<file path="src/rtl/interp_l_ctrl.sv">
// interp_l_ctrl: valid/ready sequencer for a runtime interpolate-by-L datapath
module interp_l_ctrl #(
    parameter int MAX_L = 8,
    parameter int FW    = $clog2(MAX_L + 1),
    parameter int PW    = $clog2(MAX_L)
) (
    input  logic          clk,
    input  logic          arst_n,
    input  logic          src_valid_in,
    output logic          src_ready_out,
    output logic          dst_valid_out,
    input  logic          dst_ready_in,
    input  logic [FW-1:0] factor_in,
    input  logic          mode_in,
    output logic          en_out,
    output logic          zero_out,
    output logic [PW-1:0] phase_out,
    output logic          last_out,
    output logic          busy_out
);

    typedef enum logic [1:0] {IDLE = 2'b00, EMIT = 2'b01} state_t;

    state_t        state_q;
    logic [PW-1:0] phase_q;
    logic [FW-1:0] l_q;
    logic          mode_q;
    logic [FW-1:0] l_clamp;
    logic          emit;

    // outputs are pure decode of state, captured regs and handshake inputs
    always_comb begin
        emit          = state_q == EMIT;
        l_clamp       = factor_in <= FW'(1) ? FW'(1) : factor_in > FW'(MAX_L) ? FW'(MAX_L) : factor_in;
        last_out      = emit && FW'(phase_q) == l_q - FW'(1);
        src_ready_out = !emit || (last_out && dst_ready_in);
        en_out        = arst_n && src_valid_in && src_ready_out;
        dst_valid_out = emit;
        busy_out      = emit;
        phase_out     = emit ? phase_q : '0;
        zero_out      = emit && !mode_q && phase_q != '0;
    end

    // acceptance restarts a sample; an accepted beat advances or finishes it
    always_ff @(posedge clk or negedge arst_n) begin
        if (!arst_n) begin
            state_q <= IDLE;
            phase_q <= '0;
            l_q     <= FW'(1);
            mode_q  <= 1'b0;
        end else if (en_out) begin
            state_q <= EMIT;
            phase_q <= '0;
            l_q     <= l_clamp;
            mode_q  <= mode_in;
        end else if (emit && dst_ready_in) begin
            if (last_out) state_q <= IDLE;
            else phase_q <= phase_q + PW'(1);
        end else if (!emit) begin
            state_q <= IDLE;
        end
    end

endmodule

</file>
<file path="config.mk">
export PLATFORM = asap7
export DESIGN_NAME = interp_l_ctrl
export DESIGN_NICKNAME = d
export VERILOG_FILES = /design/src/rtl/interp_l_ctrl.sv
export SDC_FILE = /design/constraint.sdc
export NUM_CORES = 1
export LEC_CHECK = 0
export BUFFER_PORTS_ARGS = -buffer_cell BUFx2_ASAP7_75t_R
export CAP_MARGIN = 20
export CORE_MARGIN = 1
export CORE_UTILIZATION = 45
export CORNER = WC
export DETAILED_ROUTE_END_ITERATION = 10
export GPL_ROUTABILITY_DRIVEN = 1
export GPL_TIMING_DRIVEN = 0
export MAX_ROUTING_LAYER = M5
export PLACE_DENSITY = 0.72
export SETUP_SLACK_MARGIN = 15.0
export SYNTH_ARGS = -nofsm -noshare
export SYNTH_HDL_FRONTEND = slang
export SYNTH_SLANG_ARGS = --single-unit
</file>
<file path="constraint.sdc">
# times in ps, capacitances in fF
create_clock -name clk -period 420 [get_ports clk]
set_input_delay 21 -clock clk [delete_from_list [all_inputs] [get_ports clk]]
set_output_delay 21 -clock clk [all_outputs]
set_load 2 [all_outputs]
</file>
==> flow_summary.json, run 1 <==
{
  "seq_area_frac_synth": 0.3551,
  "m4_wirelength_um": 19,
  "place.gp.congestion": 0.5242,
  "grt_max_degree": 10,
  "start_kind": "register",
  "powerDensity_nw_per_um2": 5596,
  "pwr-share-comb": 0.503,
  "slew_headroom": 0.7897,
  "cp.arrival_ps": 470,
  "hold_depth": 3,
  "status": "complete, but fails checks",
  "crit_type": "register to register",
  "antenna_left": 0,
  "tightest_slew_ps": 67.30,
  "ios": 18,
  "clock_skew_ps": 4.479,
  "cts_tree": "done",
  "clock_path_buffers": 2,
  "io_buffers": 17,
  "fin_util": 0.7125,
  "core-area_um2": 19.83,
  "hpwl_um": 138.2,
  "cpPeakStageDelay_ps": 95,
  "layout_commonest_cell": "BUFx2",
  "final_max_slew_viol_count": 0,
  "p_sw_mw": 0.02552,
  "ys_ff_latch": 9,
  "max-vdd-ir-drop_uv": 1875,
  "dr_wl_m3_um": 96,
  "synthesis.area_um2": 9.608,
  "ctsHtreeMaxLevel": 1,
  "cp.required_ps": 455,
  "violations": "negative setup slack",
  "cts_sinks": 9,
  "grt-ovfl-total": 0,
  "finalSetupViolCount": 7,
  "layout_common_cells": "BUFx2, INVx1, DFFASRHQNx1, TIEHIx1, OA211x2",
  "drt-wirelength-per-cell_um": 1.301,
  "async_flop_share": 1.000,
  "p_seq_frac": 0.231,
  "die_area_um2": 43.82,
  "cts_root_buf": "BUFx2",
  "wl_m2_um": 74,
  "antenna_cells": 0,
  "drcViolationCount": 0,
  "synth_cells": 75,
  "critPathTopFamily": "compound AO/OA/AOI/OAI gates",
  "worstSetupPathDepth": 9,
  "drt_iter0_markers": 34,
  "cp_cell_sequence": "BUFx6f > BUFx6f > XOR2x2 > OAI21x1 > OA211x2 > NOR2x2 > BUFx2 > OA211x2 > BUFx6f",
  "wl_um": 199,
  "worst-r2r-cell-count": 9,
  "leakagePower_nw": 186.5,
  "fillers": 115,
  "rows": 16,
  "fmax_ghz": 2.296,
  "min_from": "mode_in",
  "rsz0062_at_grt": "true",
  "grtUsageTotal": 0.08348,
  "cp_slowest_cell": "DFFASRHQNx1",
  "crit_top_cell": "BUFx6f",
  "cp_num_buf_inv": 4,
  "clkPwrFrac": 0.266,
  "setup-tns-final_ps": -64.67,
  "sw_frac_of_total": 0.3228,
  "fp.dieH_um": 6.620,
  "grt_pass1_wl_um": 342,
  "report.final.hold_viol_count": 0,
  "p_int_mw": 0.05335,
  "cap_violations": 0,
  "fin_crit_sh": 1.037,
  "r2r_start": "phase_q[1]",
  "vias": 810,
  "ys_warn_count": 1,
  "firstDrtPassIters": 2,
  "critPathCaptureType": "register",
  "critical_path.max_fanout": 3,
  "postSynthAreaPerCell_um2": 0.1281,
  "hp-class": "primary input to register",
  "period_needed_ps": 435.5,
  "clk_latency_ps": 59,
  "fin_ws_ps": -15.48,
  "final_nets": 131,
  "ys.flop_type": "DFFASRHQNx1",
  "drive_gt1_frac": 0.5372,
  "synth_cell_types": 22,
  "die_w_um": 6.620,
  "clk_pin_slew_ps": 31,
  "initial_utilization": 0.4845,
  "cts-buffers-inserted": 3,
  "viasPerCell": 5.294,
  "grt_pass1_vias": 801,
  "cp-startpoint": "phase_q[1]",
  "area_growth_pct": 47.04
}
cell type report:
cell class              count  area [um^2]  share of cell area
multi-input cells          47        4.928              0.3488
flip-flops and latches      9        3.412              0.2415
repair buffers             36        2.974              0.2105
well taps                  32       0.9331             0.06605
plain buffers               7       0.6707             0.04747
clock buffers               4       0.4228             0.02993
inverters                   9       0.3937             0.02786
tie cells                   9       0.3937             0.02786
path summary, 6_finish.rpt:
check	to	slack, ps
min in group asynchronous	phase_q[1]	16
min reg2reg	mode_q	106
max reg2reg	phase_q[1]	-15
max	phase_q[1]	-15
min	mode_q	10
max in group asynchronous	l_q[0]	352
what timing repair did:
action	4_1_cts	5_1_grt
cloned	0	0
hold buffers	3	0
endpoints found under the setup margin	6	11
setup buffers	11	5
resized for setup	5	5
hold endpoints to repair	10	0
pin swaps	5	6
logic make-up after synthesis:
family,synth area share
DFF,0.3551
AOI/OAI and AO/OA,0.2443
other,0.004552
and+or+nand+nor,0.2094
buffers and inverters,0.1335
xor gates and xnor gates,0.05311
state kept, by name, summed over array words and instances (netlist names):
name / flops
l_q: 4
mode_q: 1
phase_q: 3
state_q: 1
cells in the mapped netlist, types with 2 or more instances:
cell type	n	area, um^2
DFFASRHQNx1	9	3.412
INVx1	9	0.3937
OA211x2	8	0.9331
NAND2x1	6	0.5249
AO21x1	5	0.4374
BUFx2	5	0.3645
OA21x2	5	0.5103
AND3x1	4	0.3499
NOR2x1	4	0.3499
BUFx6f	3	0.4374
OAI21x1	3	0.3499
OR3x1	3	0.2624
XNOR2x1	2	0.3499
worst min-delay path, stage by stage:
cell	delay, ps
BUFx2	23
OA21x2	23
AO21x1	26
power by group through the flow:
stage | clock, mW | combinational (mW) | sequential, mW
after global placement | 0 | 0.0323 | 0.0187
after floorplan | 0 | 0.0264 | 0.0186
after CTS | 0.0210 | 0.0389 | 0.0183
after global routing | 0.0223 | 0.0418 | 0.0185
after detailed placement | 0 | 0.0330 | 0.0187
final | 0.0210 | 0.0397 | 0.0183
metrics by stage:
| stage | instances | area, um^2 | power [mW] | hold WS [ps] | worst slack [ps] |
|---|---|---|---|---|---|
| floorplan | 83 | 9.958 | 0.04506 | -21.84 | 11.64 |
| global placement | 132 | 12.13 | 0.05099 | 32.22 | -5.572 |
| detailed placement | 132 | 12.13 | 0.05169 | 32.90 | -8.283 |
| CTS | 149 | 13.75 | 0.07815 | 9.344 | -12.98 |
| global route | 153 | 14.13 | 0.08255 | 6.376 | -32.77 |
| finish | 153 | 14.13 | 0.07906 | 10.36 | -15.48 |
routing by layer:
| metal | up-vias | GRT usage | share of wire |
|---|---|---|---|
| M1 | 324 | - | - |
| M2 | 440 | 0.1241 | 0.37 |
| M3 | 38 | 0.1287 | 0.48 |
| M4 | 8 | 0.03137 | 0.095 |
| M5 | 0 | 0.03012 | 0.040 |
| M6 | 0 | - | 0 |
| M7 | - | - | 0 |
(Power assumes the default switching activity.)
==> run 2: changes to the inputs <==
SETUP_SLACK_MARGIN = 30.0   (was 15.0)
==> flow_summary.json, run 2 (synthesis results as in run 1) <==
{
  "status": "complete, but fails checks",
  "violations": "negative setup slack",
  "hold_depth": 3,
  "start_kind": "register",
  "cp.arrival_ps": 469,
  "cp-startpoint": "phase_q[1]",
  "cts_sinks": 9,
  "layout_commonest_cell": "BUFx2",
  "fin_util": 0.7059,
  "initial_utilization": 0.4845,
  "slew_headroom": 0.7892,
  "clk_latency_ps": 58,
  "rows": 16,
  "core-area_um2": 19.83,
  "antenna_left": 0,
  "report.final.hold_viol_count": 0,
  "io_buffers": 17,
  "dr_wl_m3_um": 94,
  "area_growth_pct": 45.68,
  "tightest_slew_ps": 67.46,
  "firstDrtPassIters": 2,
  "grt_max_degree": 10,
  "final_max_slew_viol_count": 0,
  "clock_skew_ps": 4.339,
  "r2r_end": "phase_q[1]",
  "hold_end": "l_q[3]",
  "cts-buffers-inserted": 3,
  "ctsHtreeMaxLevel": 1,
  "largestRegisters": "l_q: 4 flops, phase_q: 3 flops",
  "largest_register_ffs": 4,
  "cts_root_buf": "BUFx2",
  "wl_m2_um": 72,
  "crit_top_cell": "BUFx6f",
  "period_needed_ps": 434.6,
  "stdcell_count": 151,
  "min_from": "factor_in[3]",
  "max-vdd-ir-drop_uv": 1824,
  "m4_wirelength_um": 18,
  "critPathCaptureType": "register",
  "hpwl_um": 138.2,
  "fin_crit_sh": 1.035,
  "grt-ovfl-total": 0,
  "cap_violations": 0,
  "crit_type": "register to register",
  "viasPerCell": 5.325,
  "drive_gt1_frac": 0.5294,
  "drcViolationCount": 0,
  "antenna_cells": 0,
  "critical_path.max_fanout": 3,
  "r2r_start": "phase_q[1]",
  "clk_pin_slew_ps": 31,
  "leakagePower_nw": 185.7,
  "worst-r2r-cell-count": 9,
  "ios": 18,
  "cts_tree": "done",
  "layout_common_cells": "BUFx2, INVx1, DFFASRHQNx1, TIEHIx1, OA211x2",
  "grtUsageTotal": 0.08415,
  "power_mw": 0.07788,
  "top_register": "l_q",
  "cp_cell_sequence": "BUFx6f > BUFx6f > XOR2x2 > OAI21x1 > OA211x2 > NOR2x2 > BUFx2 > OA211x2 > BUFx6f",
  "clock_path_buffers": 2,
  "die_area_um2": 43.82,
  "hp-class": "primary input to register",
  "cp.required_ps": 454,
  "drt-wirelength-per-cell_um": 1.278,
  "final_nets": 129,
  "die_w_um": 6.620,
  "cp_slowest_cell": "DFFASRHQNx1",
  "fmax_ghz": 2.301,
  "drt_iter0_markers": 39,
  "vias": 804,
  "grt_pass1_vias": 812,
  "powerDensity_nw_per_um2": 5564,
  "hold_ws_ps": 11.29,
  "dp_cells": 132,
  "setup-tns-final_ps": -98.44,
  "place.gp.congestion": 0.5242,
  "wl_um": 193,
  "fp.dieH_um": 6.620,
  "rrSetupSlack_ps": -15,
  "finalSetupViolCount": 9,
  "cpPeakStageDelay_ps": 95,
  "grt_pass1_wl_um": 345,
  "fin_ws_ps": -14.60,
  "rsz0062_at_grt": "true"
}
[run 2: per-stage QoR]
stage          setup slack [ps]  instance area (um^2)
4_1_cts                  -12.98                 13.85
6_report                 -14.60                 14.00
3_5_place_dp             -8.283                 12.13
2_1_floorplan             11.64                 9.958
5_1_grt                  -31.09                 14.00
3_3_place_gp             -5.572                 12.13
[run 2: layout make-up]
type	count	area [um^2]
Buffer	9	0.9040
Clock buffer	4	0.4228
Fill cell	117	5.832
Inverter	9	0.3937
Multi-Input combinational cell	47	4.870
Sequential cell	9	3.412
Tap cell	32	0.9331
Tie cell	9	0.3937
Timing Repair Buffer	32	2.668
[run 2: how the worst max path moves through the flow]
stage                       endpoint  cells past startpoint
after floorplan           phase_q[0]                      7
after global placement    phase_q[1]                      7
after detailed placement  phase_q[1]                      7
after CTS                     en_out                      7
after global routing          en_out                      8
final                     phase_q[1]                      9
[run 2: where the power goes]
part / internal (mW) / leakage, nW / switching, mW
combinational: 0.0218 / 159 / 0.0168
sequential: 0.0175 / 19.9 / 0.000761
clock: 0.0134 / 7.07 / 0.00739
total: 0.0528 / 186 / 0.0249
[run 2: metal layers]
layer	vias to the layer above	share of wire	GRT usage
M5	0	0.041	0.03012
M1	320	-	-
M6	0	0	-
M7	-	0	-
M2	441	0.37	0.1232
M4	8	0.093	0.03137
M3	35	0.49	0.1317
[run 2: repair_timing]
| action | 4_1_cts | 5_1_grt |
|---|---|---|
| endpoints found under the hold margin | 10 | 0 |
| gates resized for setup | 7 | 2 |
| setup buffers | 11 | 1 |
| setup endpoints to repair | 12 | 12 |
| hold buffers | 3 | 0 |
| pin swaps | 5 | 0 |
[run 2: worst max-delay path, delay by kind of cell, from the launching register on]
family | cells | cell delay, ps
AO/OA/AOI/OAI | 3 | 122
XOR/XNOR | 1 | 48
buffers and inverters | 4 | 121
flip-flops | 1 | 95
AND/OR/NAND/NOR | 1 | 22
